**src/rtl/coin_acceptor_if.sv**
```systemverilog
// Coin acceptor signal bundle: raw sensors and controls in,
// coin code, reject pulse, jam flag and FIFO occupancy out.
interface coin_acceptor_if #(
    parameter int FIFO_DEPTH = 4
);
    logic                        sens_a;
    logic                        sens_b;
    logic                        coin_enable;
    logic                        hold;
    logic [1:0]                  coin;
    logic                        reject;
    logic                        jam;
    logic [$clog2(FIFO_DEPTH):0] fifo_count;

    modport master (
        output sens_a, sens_b, coin_enable, hold,
        input  coin, reject, jam, fifo_count
    );

    modport slave (
        input  sens_a, sens_b, coin_enable, hold,
        output coin, reject, jam, fifo_count
    );
endinterface

```
**src/rtl/coin_acceptor.sv**
```systemverilog
// Coin acceptor front end: sensor sync/debounce, jam detection,
// coin FIFO and gapped single-cycle coin emitter.
module coin_acceptor #(
    parameter int DEBOUNCE   = 4,
    parameter int JAM_CYCLES = 64,
    parameter int FIFO_DEPTH = 4
) (
    input logic             clk,
    input logic             reset,
    coin_acceptor_if.slave  bus
);
    localparam int AW = $clog2(FIFO_DEPTH);
    localparam int CW = $clog2(JAM_CYCLES + DEBOUNCE) + 1;
    localparam logic [CW-1:0] DEB_LAST = CW'(DEBOUNCE - 1);
    localparam logic [CW-1:0] JAM_LAST = CW'(JAM_CYCLES - 1);
    localparam logic [CW-1:0] ONE      = CW'(1);
    localparam logic [AW:0]   FULL_CNT = (AW + 1)'(FIFO_DEPTH);

    typedef enum logic [1:0] {IDLE, QUAL, HELD, JAM} ch_state_e;

    logic [1:0]    sync1_q, sync2_q;
    ch_state_e     st_q  [2];
    ch_state_e     st_d  [2];
    logic [CW-1:0] cnt_q [2];
    logic [CW-1:0] cnt_d [2];
    logic [CW-1:0] lo_q  [2];
    logic [CW-1:0] lo_d  [2];
    logic [1:0]    qual;

    logic [1:0]    mem_q [FIFO_DEPTH];
    logic [AW-1:0] wr_q, rd_q;
    logic [AW:0]   count_q, count_d;
    logic [1:0]    coin_q, coin_d;
    logic          reject_q, reject_d;
    logic          jam_q;
    logic          push, pop, full;
    logic [1:0]    push_code;

    always_ff @(posedge clk) begin
        if (reset) begin
            sync1_q <= 2'b00;
            sync2_q <= 2'b00;
        end else begin
            sync1_q <= {bus.sens_b, bus.sens_a};
            sync2_q <= sync1_q;
        end
    end

    // Channel 0 is the 5-unit sensor, channel 1 the 10-unit sensor
    always_comb begin
        for (int i = 0; i < 2; i++) begin
            st_d[i]  = st_q[i];
            cnt_d[i] = cnt_q[i];
            lo_d[i]  = lo_q[i];
            qual[i]  = 1'b0;
            case (st_q[i])
                IDLE: begin
                    if (sync2_q[i]) begin
                        st_d[i]  = QUAL;
                        cnt_d[i] = ONE;
                        lo_d[i]  = '0;
                    end
                end
                QUAL: begin
                    if (!sync2_q[i]) begin
                        st_d[i]  = IDLE;
                        cnt_d[i] = '0;
                    end else if (cnt_q[i] == DEB_LAST) begin
                        st_d[i]  = HELD;
                        cnt_d[i] = '0;
                        lo_d[i]  = '0;
                        qual[i]  = 1'b1;
                    end else begin
                        cnt_d[i] = cnt_q[i] + ONE;
                    end
                end
                HELD: begin
                    if (sync2_q[i]) begin
                        lo_d[i] = '0;
                        if (cnt_q[i] == JAM_LAST) begin
                            st_d[i]  = JAM;
                            cnt_d[i] = '0;
                        end else begin
                            cnt_d[i] = cnt_q[i] + ONE;
                        end
                    end else if (lo_q[i] == DEB_LAST) begin
                        st_d[i]  = IDLE;
                        cnt_d[i] = '0;
                        lo_d[i]  = '0;
                    end else begin
                        lo_d[i] = lo_q[i] + ONE;
                    end
                end
                JAM: begin
                    if (sync2_q[i]) begin
                        lo_d[i] = '0;
                    end else if (lo_q[i] == DEB_LAST) begin
                        st_d[i] = IDLE;
                        lo_d[i] = '0;
                    end else begin
                        lo_d[i] = lo_q[i] + ONE;
                    end
                end
                default: st_d[i] = IDLE;
            endcase
        end
    end

    always_ff @(posedge clk) begin
        if (reset) begin
            for (int i = 0; i < 2; i++) begin
                st_q[i]  <= IDLE;
                cnt_q[i] <= '0;
                lo_q[i]  <= '0;
            end
        end else begin
            for (int i = 0; i < 2; i++) begin
                st_q[i]  <= st_d[i];
                cnt_q[i] <= cnt_d[i];
                lo_q[i]  <= lo_d[i];
            end
        end
    end

    // Simultaneous qualification is ambiguous, so both coins go back
    always_comb begin
        full      = (count_q == FULL_CNT);
        pop       = (coin_q == 2'b00) && !bus.hold && (count_q != '0);
        push      = 1'b0;
        reject_d  = 1'b0;
        push_code = qual[0] ? 2'b01 : 2'b10;
        if (qual[0] && qual[1]) begin
            reject_d = 1'b1;
        end else if (qual != 2'b00) begin
            if (!bus.coin_enable || (full && !pop)) begin
                reject_d = 1'b1;
            end else begin
                push = 1'b1;
            end
        end
        count_d = count_q + {{AW{1'b0}}, push} - {{AW{1'b0}}, pop};
        coin_d  = 2'b00;
        if (coin_q == 2'b00 && pop) begin
            coin_d = mem_q[rd_q];
        end
    end

    always_ff @(posedge clk) begin
        if (push) begin
            mem_q[wr_q] <= push_code;
        end
    end

    always_ff @(posedge clk) begin
        if (reset) begin
            wr_q     <= '0;
            rd_q     <= '0;
            count_q  <= '0;
            coin_q   <= 2'b00;
            reject_q <= 1'b0;
            jam_q    <= 1'b0;
        end else begin
            if (push) wr_q <= wr_q + AW'(1);
            if (pop)  rd_q <= rd_q + AW'(1);
            count_q  <= count_d;
            coin_q   <= coin_d;
            reject_q <= reject_d;
            jam_q    <= (st_q[0] == JAM) || (st_q[1] == JAM);
        end
    end

    assign bus.coin       = coin_q;
    assign bus.reject     = reject_q;
    assign bus.jam        = jam_q;
    assign bus.fifo_count = count_q;
endmodule

```
**src/flat_wrapper.sv**
```systemverilog
// flat-port wrapper written by rule: the top's interface ports become plain ports
module coin_acceptor_flat 
#(
    parameter int DEBOUNCE   = 4,
    parameter int JAM_CYCLES = 64,
    parameter int FIFO_DEPTH = 4
)
  (clk, reset, bus_sens_a, bus_sens_b, bus_coin_enable, bus_hold, bus_coin, bus_reject, bus_jam, bus_fifo_count);
  coin_acceptor_if #(.FIFO_DEPTH(FIFO_DEPTH)) bus_i ();
  input logic clk;
  input logic reset;
  input wire logic [$bits(bus_i.sens_a)-1:0] bus_sens_a;
  input wire logic [$bits(bus_i.sens_b)-1:0] bus_sens_b;
  input wire logic [$bits(bus_i.coin_enable)-1:0] bus_coin_enable;
  input wire logic [$bits(bus_i.hold)-1:0] bus_hold;
  output wire logic [$bits(bus_i.coin)-1:0] bus_coin;
  output wire logic [$bits(bus_i.reject)-1:0] bus_reject;
  output wire logic [$bits(bus_i.jam)-1:0] bus_jam;
  output wire logic [$bits(bus_i.fifo_count)-1:0] bus_fifo_count;
  assign bus_i.sens_a = bus_sens_a;
  assign bus_i.sens_b = bus_sens_b;
  assign bus_i.coin_enable = bus_coin_enable;
  assign bus_i.hold = bus_hold;
  assign bus_coin = bus_i.coin;
  assign bus_reject = bus_i.reject;
  assign bus_jam = bus_i.jam;
  assign bus_fifo_count = bus_i.fifo_count;
  coin_acceptor #(.DEBOUNCE(DEBOUNCE), .JAM_CYCLES(JAM_CYCLES), .FIFO_DEPTH(FIFO_DEPTH)) u_core (.clk(clk), .reset(reset), .bus(bus_i));
endmodule
```
**config.mk**
```make
export PLATFORM = ihp-sg13g2
export DESIGN_NAME = coin_acceptor_flat
export DESIGN_NICKNAME = d
export VERILOG_FILES = /design/src/rtl/coin_acceptor_if.sv /design/src/rtl/coin_acceptor.sv /design/src/flat_wrapper.sv
export SDC_FILE = /design/constraint.sdc
export NUM_CORES = 1
export LEC_CHECK = 0
export ABC_AREA = 1
export BUFFER_PORTS_ARGS = -buffer_cell sg13g2_buf_2
export CORE_ASPECT_RATIO = 1.25
export CORE_MARGIN = 18
export CORE_UTILIZATION = 45
export CTS_CLUSTER_SIZE = 6
export DETAILED_ROUTE_END_ITERATION = 10
export PLACE_DENSITY_LB_ADDON = 0.05
export SYNTH_ARGS = -nofsm -noshare
export SYNTH_HDL_FRONTEND = slang
export SYNTH_SLANG_ARGS = --single-unit
```
**constraint.sdc**
```tcl
create_clock -name clk -period 3.05 [get_ports clk]
set_input_delay 0.1525 -clock clk [delete_from_list [all_inputs] [get_ports clk]]
set_output_delay 0.1525 -clock clk [all_outputs]
set_load 0.03 [all_outputs]
```
# Word-level counts from Yosys, hierarchy flattened
# Memories as Yosys holds them, arrays and structs flattened. A register that Yosys moved wholly into a read port is not among the register bits.
# Index checks and enable logic that the tools add are counted.
# word_totals
ramBits,44
wordCells,123
in_bits,6
mem_count,4
reg_bits,13
output_inout_bits,7
# classes
bitwise,7
mux,66
addsub,8
n_reduce_logical,18
n_eq_ne,13
# memory_table
memory,depth,word_bits,read_ports,rd_ports_with_merged_regs,wr,line,text
u_core.cnt_q,2,8,2,0,2,coin_acceptor.sv:24,logic [CW-1:0] cnt_q [2];
u_core.lo_q,2,8,2,0,2,coin_acceptor.sv:26,logic [CW-1:0] lo_q [2];
u_core.mem_q,4,2,1,1,1,coin_acceptor.sv:30,logic [1:0] mem_q [FIFO_DEPTH];
u_core.st_q,2,2,2,0,2,coin_acceptor.sv:22,ch_state_e st_q [2];
# ops
operator,count
2-to-1 mux 8 bit,26
one-hot mux 8 bit (3 select lines),4
2-to-1 mux 2 bit,17
"adder 8 x 1 -> 8 bit, second input constant",4
"== test 8 x 2 -> 1 bit, second input constant",4
2-to-1 mux 1 bit,17
"== test 8 x 6 -> 1 bit, second input constant",2
one-hot mux 2 bit (4 select lines),2
"== test 2 bit, second input constant",4
logical NOT 2 bit,3
bitwise OR 1 bit,6
OR reduction 2 bit,3
logical AND 1 bit,5
"adder 2 x 1 -> 2 bit, second input constant",2
"== test 2 x 1 -> 1 bit, second input constant",2
adder 3 x 1 -> 3 bit,1
"== test 3 bit, second input constant",1
logical NOT 1 bit,3
nonzero test 3 bit,1
subtractor 3 x 1 -> 3 bit,1
logical OR 1 bit,2
nonzero test 2 bit,1
NOT 1 bit,1

# Longest topological paths before layout
# Gate-level depths: netlist of the first run.
# logic_depth
depth_word,11
depth_mapped,12

# Worst setup path after synthesis of the first run
# No wires, ideal clock.
# synth_path
path_kind,register -> register
start,register u_core.coin_q[0] (netlist: u_core.bus.coin[0]) (read register of u_core.mem_q)
end,memory u_core.mem_q[0][0]
required_ns,2.919
arrival_time_ns,1.008
stages_incl_launch_ff,9
path_slack_ns,1.910
period_less_slack_ns,1.140
cell_sequence,dfrbpq_1 > nor3_2 > inv_1 > a21oi_1 > nor2b_1 > nand2_2 > inv_4 > nand3_1 > o21ai_1
# synth_via
elab_chain_cells,11
# synth_lines
item,line,text
start: declaration,coin_acceptor.sv:33,"logic [1:0] coin_q, coin_d;"
logical NOT 2 bit,coin_acceptor.sv:128,pop = (coin_q == 2'b00) && !bus.hold && (count_q != '0);
logical AND 1 bit (2 in a row),coin_acceptor.sv:128,
logical NOT 1 bit,coin_acceptor.sv:135,if (!bus.coin_enable || (full && !pop)) begin
logical AND 1 bit,coin_acceptor.sv:135,
logical OR 1 bit,coin_acceptor.sv:135,
2-to-1 mux 1 bit,coin_acceptor.sv:135,
2-to-1 mux 1 bit,coin_acceptor.sv:134,end else if (qual != 2'b00) begin
2-to-1 mux 1 bit,coin_acceptor.sv:132,if (qual[0] && qual[1]) begin
2-to-1 mux 1 bit,coin_acceptor.sv:149,if (push) begin
2-to-1 mux 1 bit (not written as such),coin_acceptor.sv:150,mem_q[wr_q] <= push_code;
end: declaration,coin_acceptor.sv:30,
# Every way passes these cells.

==> metrics.cfg, run 1 <==
[critical_path]
crit_path_end_kind = flop
r2r-end = u_core.cnt_q[0][9]
critPathArrivalTime_ps = 1660
crit_type = flop to flop
r2r.worst_path.cells = 8
reg2reg_slack_ps = 1580
path_max_fanout = 7
rr_startpoint = u_core.lo_q[0][8]
crit_end = u_core.cnt_q[0][9]
required_ps = 3250
start_kind = flop
startpoint = u_core.lo_q[0][8]

[timing]
slew_headroom = 0.868
finalCriticalPeriod_ps = 1470
drv_slew = 0
max_clock_freq_ghz = 0.682
final-hold-violation-count = 0
drv_fanout = 1
setup_viol = 0
timing.final.crit_share = 0.481
rsz0062_at_grt = no
skew_ps = 2.42
setup-tns-final_ps = 0
worstMarginPinSlew_ps = 332

[floorplan]
row_count = 33
floorplan.initialDensity = 0.458
fp.dieH_microns = 162
core_sq_um = 12600
n_tap_cell = 0
die_width_microns = 137
dieArea_sq_um = 22300
ios = 13

[clock_network]
htree_levels = 4
cts_setup_buffers = 0
clk_path_buf_depth = 2
ctsResizeCount = 0
cts-root-buf = buf_4
cts_tree = done
clkTransAtPathRegs_ps = 30
cts_buffers = 17
clock-sinks = 59
clock_latency_ps = 330

[detailed_routing]
wl_per_cell_microns = 17.9
vias = 2665
routed_wl_mm = 8.78
drc = 0
avgViaCountPerCell = 5.45
drtAntennaViolNets = 0
dr.first_iter.drc_count = 159
drt-pass1-iter-count = 4

[final_layout]
drive_gt1_frac = 0.123
seq_area_sq_um = 2890
multi_input_comb_area_sq_um = 2520
nets = 492
area_growth_syn_to_layout_pct = 17.3
design_area_sq_um = 6750
num_antenna_cells = 0
fillers = 747
final_util = 0.537
final_cell_count_no_fill = 489

[placement]
place_congestion = 0.478
port_buffers = 12
dp_cells = 465
dpl-instance-area_sq_um = 6300
dp_hpwl_mm = 6.59

[yosys]
ys.flop_type = dfrbpq_1
ys_ff_latch = 59
synth_most_common_cell = dfrbpq_1
syn_inst = 393
synth.cell_area_sq_um = 5760
yosysTopAreaCell = dfrbpq_1
syn_avg_cell_area_sq_um = 14.6
ys_types = 30
synth_area_leaders = dfrbpq_1, a21oi_1, nand2_1, o21ai_1, nor2_1
yosys_warnings = 1
netlist_top_cells_count = dfrbpq_1, nand2_1, inv_1, a21oi_1, o21ai_1
seq_area_frac_synth = 0.502
synth_top_area_frac = 0.502

[grt]
grt_max_degree = 17
antenna_found_initial = 0
grt_pass1_vias = 2600
grt_usage = 0.0586
grt_pass1_wl_mm = 14.7
grt_overflow_total = 0

[power_and_ir_drop]
power_w = 0.00190
power_leakage_nw = 385
power_density_nw_per_um2 = 281
ir_worst_vdd_uv = 2420

[status]
violations = max-fanout violations
status = complete, but fails checks

[job]
max_cap_viol_count = 0

[worst_hold_path]
holdCritPathClass = input pin to flop

-- registers in the layout, indices dropped and copies added, names as in the netlist --
signal and cells:
u_core.bus.coin 2, u_core.bus.fifo_count 3, u_core.bus.jam 1, u_core.bus.reject 1, u_core.cnt_q 16, u_core.lo_q 16
u_core.mem_q 8, u_core.rd_q 2, u_core.st_q 4, u_core.sync1_q 2, u_core.sync2_q 2, u_core.wr_q 2
-- through the flow --
step,hold WS (ps),setup WS [ps]
2_1_floorplan,243,1910
3_3_place_gp,257,1610
3_5_place_dp,262,1600
4_1_cts,90.1,1590
5_1_grt,93.8,1420
6_report,89.4,1580
-- logic make-up (layout without fill, tap and decap cells) --
group | after synthesis | after routing | share of synthesized area
and+or+nand+nor | 180 | 180 | 0.273
AOI/OAI and AO/OA | 86 | 86 | 0.139
DFF | 59 | 59 | 0.502
buffers and inverters | 57 | 95 | 0.0593
xor gates and xnor gates | 9 | 9 | 0.0227
other | 1 | 59 | 0.00126
muxes | 1 | 1 | 0.00315
-- worst min path at each step --
stage / depth (start not counted) / slack (ps) / from / endpoint
after floorplan: 1 / 240 / bus_sens_a / u_core.sync1_q[0]
after global placement: 1 / 260 / u_core.sync1_q[1] / u_core.sync2_q[1]
after detailed placement: 1 / 260 / u_core.sync1_q[1] / u_core.sync2_q[1]
after CTS: 4 / 90 / reset / u_core.bus.fifo_count[2]
after global routing: 4 / 90 / reset / u_core.bus.fifo_count[2]
final: 4 / 90 / reset / u_core.bus.fifo_count[1]
-- timing repair --
action	CTS	global route
hold buffers	2	0
endpoints found under the hold margin	2	0
endpoints found under the setup margin	0	0
-- placed cells by master (no fill, tap or decap), types with 3 or more instances in the layout --
cell type,n
a21oi_1,41
a22oi_1,6
o21ai_1,37
nor2_1,36
nor2_2,7
and2_1,3
buf_1,8
inv_2,7
and3_1,3
nand2_1,47
nor2b_1,14
xor2_1,4
nand3b_1,4
dfrbpq_1,59
nor3_1,26
nand2_2,12
nand3_1,14
inv_1,48
nand2b_1,7
tiehi,59
buf_8,16
xnor2_1,5
buf_2,12
-- critical path, stage by stage, from the launching register on --
cell      delay (ps)
dfrbpq_1         200
nand2_1          110
nor3_1           110
nand2_1          110
nand2_1           80
nand3b_1         290
nand2_1          230
a21oi_1          100
nor3_1            90
-- final cells by class --
cell class                      count  share of cell area
Clock inverter                      5             0.00403
Tie cell                           59              0.0634
Multi-Input combinational cell    276               0.373
Inverter                           51              0.0438
Clock buffer                       17              0.0580
Sequential cell                    59               0.428
Timing Repair Buffer               22              0.0296
-- layer usage --
metal	vias to the layer above	wire length, microns	track usage
Metal5	-	0	0
Metal4	0	209	0.000640
Metal3	49	3580	0.0829
Metal2	1144	4990	0.162
Metal1	1472	-	-
-- power breakdown --
part	internal [W]	switching, W
Combinational	0.0000634	0.000105
Sequential	0.00109	0.0000208
Clock	0.000399	0.000223
Power figures use the tool's default switching activity.
==> inputs of run 2 (changes only) <==
- ABC_AREA: 1 -> 0
- clock period: 3.05 -> 1.5 ns (I/O delays scaled with it)
==> run 2 against run 1 <==
  * Setup slack got worse by 1500 ps
  * Fmax is 1.4% higher
  * The run still ends with max-fanout violations unresolved
  * Critical path type unchanged
  * Die area up 2.8%
  * Sequential share of layout area is 2.0 points lower
  * Critical path depth stayed put
  * First-iteration DRC count increased by 26%
  * Worst hold slack got worse by 8.3 ps
  * Sequential power rose by 94%
  * Clock skew rose by 3.8 ps
  * Critical endpoint is now u_core.bus.fifo_count[2]
  * Count of clock-buffer cells in the layout is the same
  * Clock power is 100% higher
==> metrics.cfg, run 2 <==
[floorplan]
row_count = 33
fp.dieH_microns = 165
ios = 13
floorplan.initialDensity = 0.466
core_sq_um = 12800
die_width_microns = 139
n_tap_cell = 0
dieArea_sq_um = 22900

[status]
status = complete, but fails checks
violations = max-fanout violations

[clock_network]
clkTransAtPathRegs_ps = 30
cts-root-buf = buf_4
clock_latency_ps = 330
clock-sinks = 59
cts_tree = done
clk_path_buf_depth = 2
cts_buffers = 17
htree_levels = 4

[final_layout]
area_growth_syn_to_layout_pct = 18.7
final_cell_mix = tiehi, dfrbpq_1, nor2_1, o21ai_1, a21oi_1
fillers = 730
num_antenna_cells = 0
nets = 478
reg.largest.list = u_core.cnt_q: 16 flops, u_core.lo_q: 16 flops, u_core.mem_q: 8 flops
final_util = 0.553
multi_input_comb_area_sq_um = 2870
final_cell_count_no_fill = 475
seq_area_sq_um = 2890
final_common_cell = tiehi
drive_gt1_frac = 0.0968

[timing]
drv_fanout = 1
slew_headroom = 0.870
skew_ps = 6.26
setup_viol = 0
finalCriticalPeriod_ps = 1450
worstMarginPinSlew_ps = 326
drv_slew = 0
final-hold-violation-count = 0
timing.final.crit_share = 0.965
max_clock_freq_ghz = 0.691

[job]
max_cap_viol_count = 0

[critical_path]
path_max_fanout = 5
start_kind = flop
crit_type = flop to flop
crit_chain = or4_1 > buf_1 > nor4_2 > buf_2 > xnor2_1 > o21ai_1 > a21oi_1 > nor3_1
required_ps = 1700
critPathMaxStageDelay_ps = 290
slowest_stage = or4_1
r2r.worst_path.cells = 8
critPathArrivalTime_ps = 1640
reg2reg_slack_ps = 50
crit_path_end_kind = flop

[yosys]
synth_top_area_frac = 0.484
ys_ff_latch = 59
netlist_top_cells_count = dfrbpq_1, nor2_1, a21oi_1, o21ai_1, nand2_1
ys.flop_type = dfrbpq_1
syn_inst = 361
ys_types = 36
yosys_warnings = 1
synth.cell_area_sq_um = 5970
synth_area_leaders = dfrbpq_1, a21oi_1, nor2_1, o21ai_1, mux2_1
synth_most_common_cell = dfrbpq_1
yosysTopAreaCell = dfrbpq_1
seq_area_frac_synth = 0.484
syn_avg_cell_area_sq_um = 16.5

[grt]
grt_pass1_wl_mm = 16.8
grt_overflow_total = 0
antenna_found_initial = 0
grt_usage = 0.0644
grt_max_degree = 17
grt_pass1_vias = 2833

[placement]
dp_cells = 447
port_buffers = 12
place_congestion = 0.445
dp_hpwl_mm = 7.44

[detailed_routing]
dr_wl_metal3_mm = 3.94
avgViaCountPerCell = 5.78
drtAntennaViolNets = 0
vias = 2745
drc = 0
drt-pass1-iter-count = 4
wl_per_cell_microns = 20.7
metal4WireLength_microns = 117
dr.first_iter.drc_count = 200
route.layer.metal2.wl_mm = 5.78
routed_wl_mm = 9.84

[power_and_ir_drop]
power_density_nw_per_um2 = 494
ir_worst_vdd_uv = 12200
power_leakage_nw = 384

[worst_hold_path]
hold_depth = 4
holdCritPathClass = input pin to flop

## run 2: worst max-delay path: cells and delay by family, from the launching register on
kind	cells	cell delay [ps]
AOI/OAI and AO/OA	2	300
xor gates and xnor gates	1	110
buffers and inverters	2	250
DFF	1	190
and+or+nand+nor	3	480
## run 2: repair_timing
item | 4_1_cts | 5_1_grt
setup endpoints to repair | 0 | 15
setup buffers | 0 | 3
hold buffers | 3 | 0
gates resized for setup | 0 | 4
endpoints found under the hold margin | 2 | 0
## run 2: kinds of logic after synthesis
| group | synth area share |
|---|---|
| flops | 0.484 |
| compound gates | 0.126 |
| xor+xnor | 0.0462 |
| simple gates | 0.254 |
| buf+inv | 0.0359 |
| other cells | 0.00122 |
| mux | 0.0532 |
## run 2: metal layers
layer / share of wire / track usage / vias to the layer above
Metal2: 0.59 / 0.177 / 1226
Metal1: - / - / 1486
Metal4: 0.012 / 0 / 0
Metal5: 0 / 0 / -
Metal3: 0.40 / 0.0927 / 33
## run 2: final cells by class
class	count	share of cell area
sequential	59	0.408
multi-input combinational	273	0.405
tie	59	0.0604
timing repair buffer	47	0.0556
clock buffer	17	0.0553
inverter	15	0.0115
clock inverter	5	0.00384
## run 2: per-stage QoR
step	worst slack, ps	instance area, sq um	TNS (ps)	power (W)	hold WS [ps]
after floorplan	15.6	6390	0	0.00223	165
after global placement	75.8	6580	0	0.00225	237
after detailed placement	44.8	6580	0	0.00225	233
after CTS	37.3	7050	0	0.00353	54.7
after global routing	-30.0	7090	-142	0.00362	73.3
final	53.1	7090	0	0.00350	81.0
## run 2: worst paths after layout
path,start,to
worst max register to register,u_core.cnt_q[0][4],u_core.bus.fifo_count[2]
worst max-delay path,u_core.cnt_q[0][4],u_core.bus.fifo_count[2]
worst min register to register,u_core.sync1_q[0],u_core.sync2_q[0]
worst min-delay path,bus_coin_enable,u_core.bus.fifo_count[2]
## run 2: where the power goes
part | switching, W | internal [W]
clock network | 0.000453 | 0.000811
logic | 0.0000627 | 0.0000268
registers | 0.00000589 | 0.00214
==> inputs of run 3 (changes only) <==
- CELL_PAD_IN_SITES_DETAIL_PLACEMENT: default -> 1
- CELL_PAD_IN_SITES_GLOBAL_PLACEMENT: default -> 2
- CORE_UTILIZATION: 45 -> 42
==> run 3 against run 2 <==
  * The run still ends with max-fanout violations unresolved
  * Largest cell class unchanged
  * Critical endpoint is now u_core.bus.fifo_count[1]
  * Global-route usage about the same
  * Utilization fell by 4.4 points
  * Worst hold slack worse by 43 ps
==> metrics.cfg, run 3 (synthesis results as in run 2) <==
[final_layout]
final_util = 0.510
final_cell_mix = dfrbpq_1, tiehi, nor2_1, buf_1
reg.largest.list = u_core.cnt_q: 16 flops, u_core.lo_q: 16 flops, u_core.mem_q: 8 flops
fillers = 982
multi_input_comb_area_sq_um = 2880
area_growth_syn_to_layout_pct = 19.8
nets = 486
drive_gt1_frac = 0.0994
num_antenna_cells = 0
seq_area_sq_um = 2890

[critical_path]
crit_path_end_kind = flop
start_kind = flop
path_max_fanout = 4
required_ps = 1710
critPathArrivalTime_ps = 1640
crit_type = flop to flop

[worst_hold_path]
holdCritPathClass = input pin to flop

[timing]
finalCriticalPeriod_ps = 1430
slew_headroom = 0.882
drv_fanout = 1
final-hold-violation-count = 0
setup_viol = 0
skew_ps = 3.46
timing.final.crit_share = 0.953
worstMarginPinSlew_ps = 296
max_clock_freq_ghz = 0.699
drv_slew = 0
setup-tns-final_ps = 0
rsz0062_at_grt = no

[grt]
antenna_found_initial = 0
grt_pass1_vias = 2924
grt-busiest-layer = Metal2
grt_pass1_wl_mm = 17.6
grt.metal4_usage = 0
grt_max_degree = 17
grt_usage = 0.0647
use_metal3 = 0.0932
grtUsagemetal2 = 0.174
grt_overflow_total = 0

[floorplan]
ios = 13
die_width_microns = 143
dieArea_sq_um = 24100
floorplan.initialDensity = 0.425
core_sq_um = 14000
fp.dieH_microns = 169
row_count = 35
n_tap_cell = 0

[status]
status = complete, but fails checks
violations = max-fanout violations

[clock_network]
cts_tree = done
cts_buffers = 17
clock-sinks = 59
cts-root-buf = buf_4
clkTransAtPathRegs_ps = 30
htree_levels = 4
clock_latency_ps = 330
clk_path_buf_depth = 2

[detailed_routing]
routed_wl_mm = 10.4
drtAntennaViolNets = 0
avgViaCountPerCell = 5.66
wl_per_cell_microns = 21.6
dr.first_iter.drc_count = 138
vias = 2733
drt-pass1-iter-count = 4
drc = 0

[job]
max_cap_viol_count = 0

[placement]
place_congestion = 0.443
port_buffers = 12
dp_hpwl_mm = 8.02

[power_and_ir_drop]
power_density_nw_per_um2 = 490
power_leakage_nw = 415
ir_worst_vdd_uv = 6090

-- run 3: cell count changes in the layout (fill, tap and decap cells not counted), sizes merged --
| cell | delta |
|---|---|
| buf | +9 |
| dlygate4sd3 | -1 |
-- run 3: routing by layer --
metal	routed length (microns)	part of all wire
Metal4	136	0.013
Metal5	8	0.00077
Metal2	6160	0.59
Metal3	4110	0.39
-- run 3: final timing paths --
| check | from | end | slack (ps) | cells after the start |
|---|---|---|---|---|
| hold / removal | reset | u_core.bus.jam | 40 | 3 |
| setup reg to reg | u_core.cnt_q[0][4] | u_core.bus.fifo_count[1] | 70 | 7 |
| setup / recovery | u_core.cnt_q[0][4] | u_core.bus.fifo_count[1] | 70 | 7 |
| hold reg to reg | u_core.sync1_q[0] | u_core.sync2_q[0] | 260 | 1 |
-- run 3: power by group --
group	total [W]	switching, W	internal (W)
clock	0.00127	0.000456	0.000812
combinational	0.0000939	0.0000664	0.0000275
sequential	0.00214	0.00000406	0.00214
total	0.00351	0.000526	0.00298
-- run 3: critical path: stages, from the launching register on --
cell and delay [ps]:
dfrbpq_1 190, or4_1 270, or4_2 280, xnor2_1 110
nand4_1 160, buf_1 120, nor3_1 80, nand3b_1 90
-- run 3: layout make-up --
class / instances / share of cell area
Clock buffer: 17 / 0.0548
Clock inverter: 5 / 0.00381
Inverter: 15 / 0.0114
Multi-Input combinational cell: 273 / 0.402
Sequential cell: 59 / 0.404
Tie cell: 59 / 0.0599
Timing Repair Buffer: 55 / 0.0634
-- run 3: through the flow --
step           hold slack [ps]  instance area (sq um)  setup slack [ps]  std cells  total power, W
2_1_floorplan              165                   6390              15.6        419         0.00223
3_3_place_gp               227                   6630              84.7        454         0.00225
3_5_place_dp               242                   6630              10.9        454         0.00225
4_1_cts                   35.0                   7090              41.3        478         0.00355
5_1_grt                   35.5                   7150              2.19        483         0.00364
6_report                  37.8                   7150              70.3        483         0.00351
-- run 3: timing repair --
item,CTS,global route
pin swaps,0,6
hold buffers,2,0
endpoints found under the setup margin,1,17
setup buffers,0,5
resized for setup,1,5
endpoints found under the hold margin,2,0
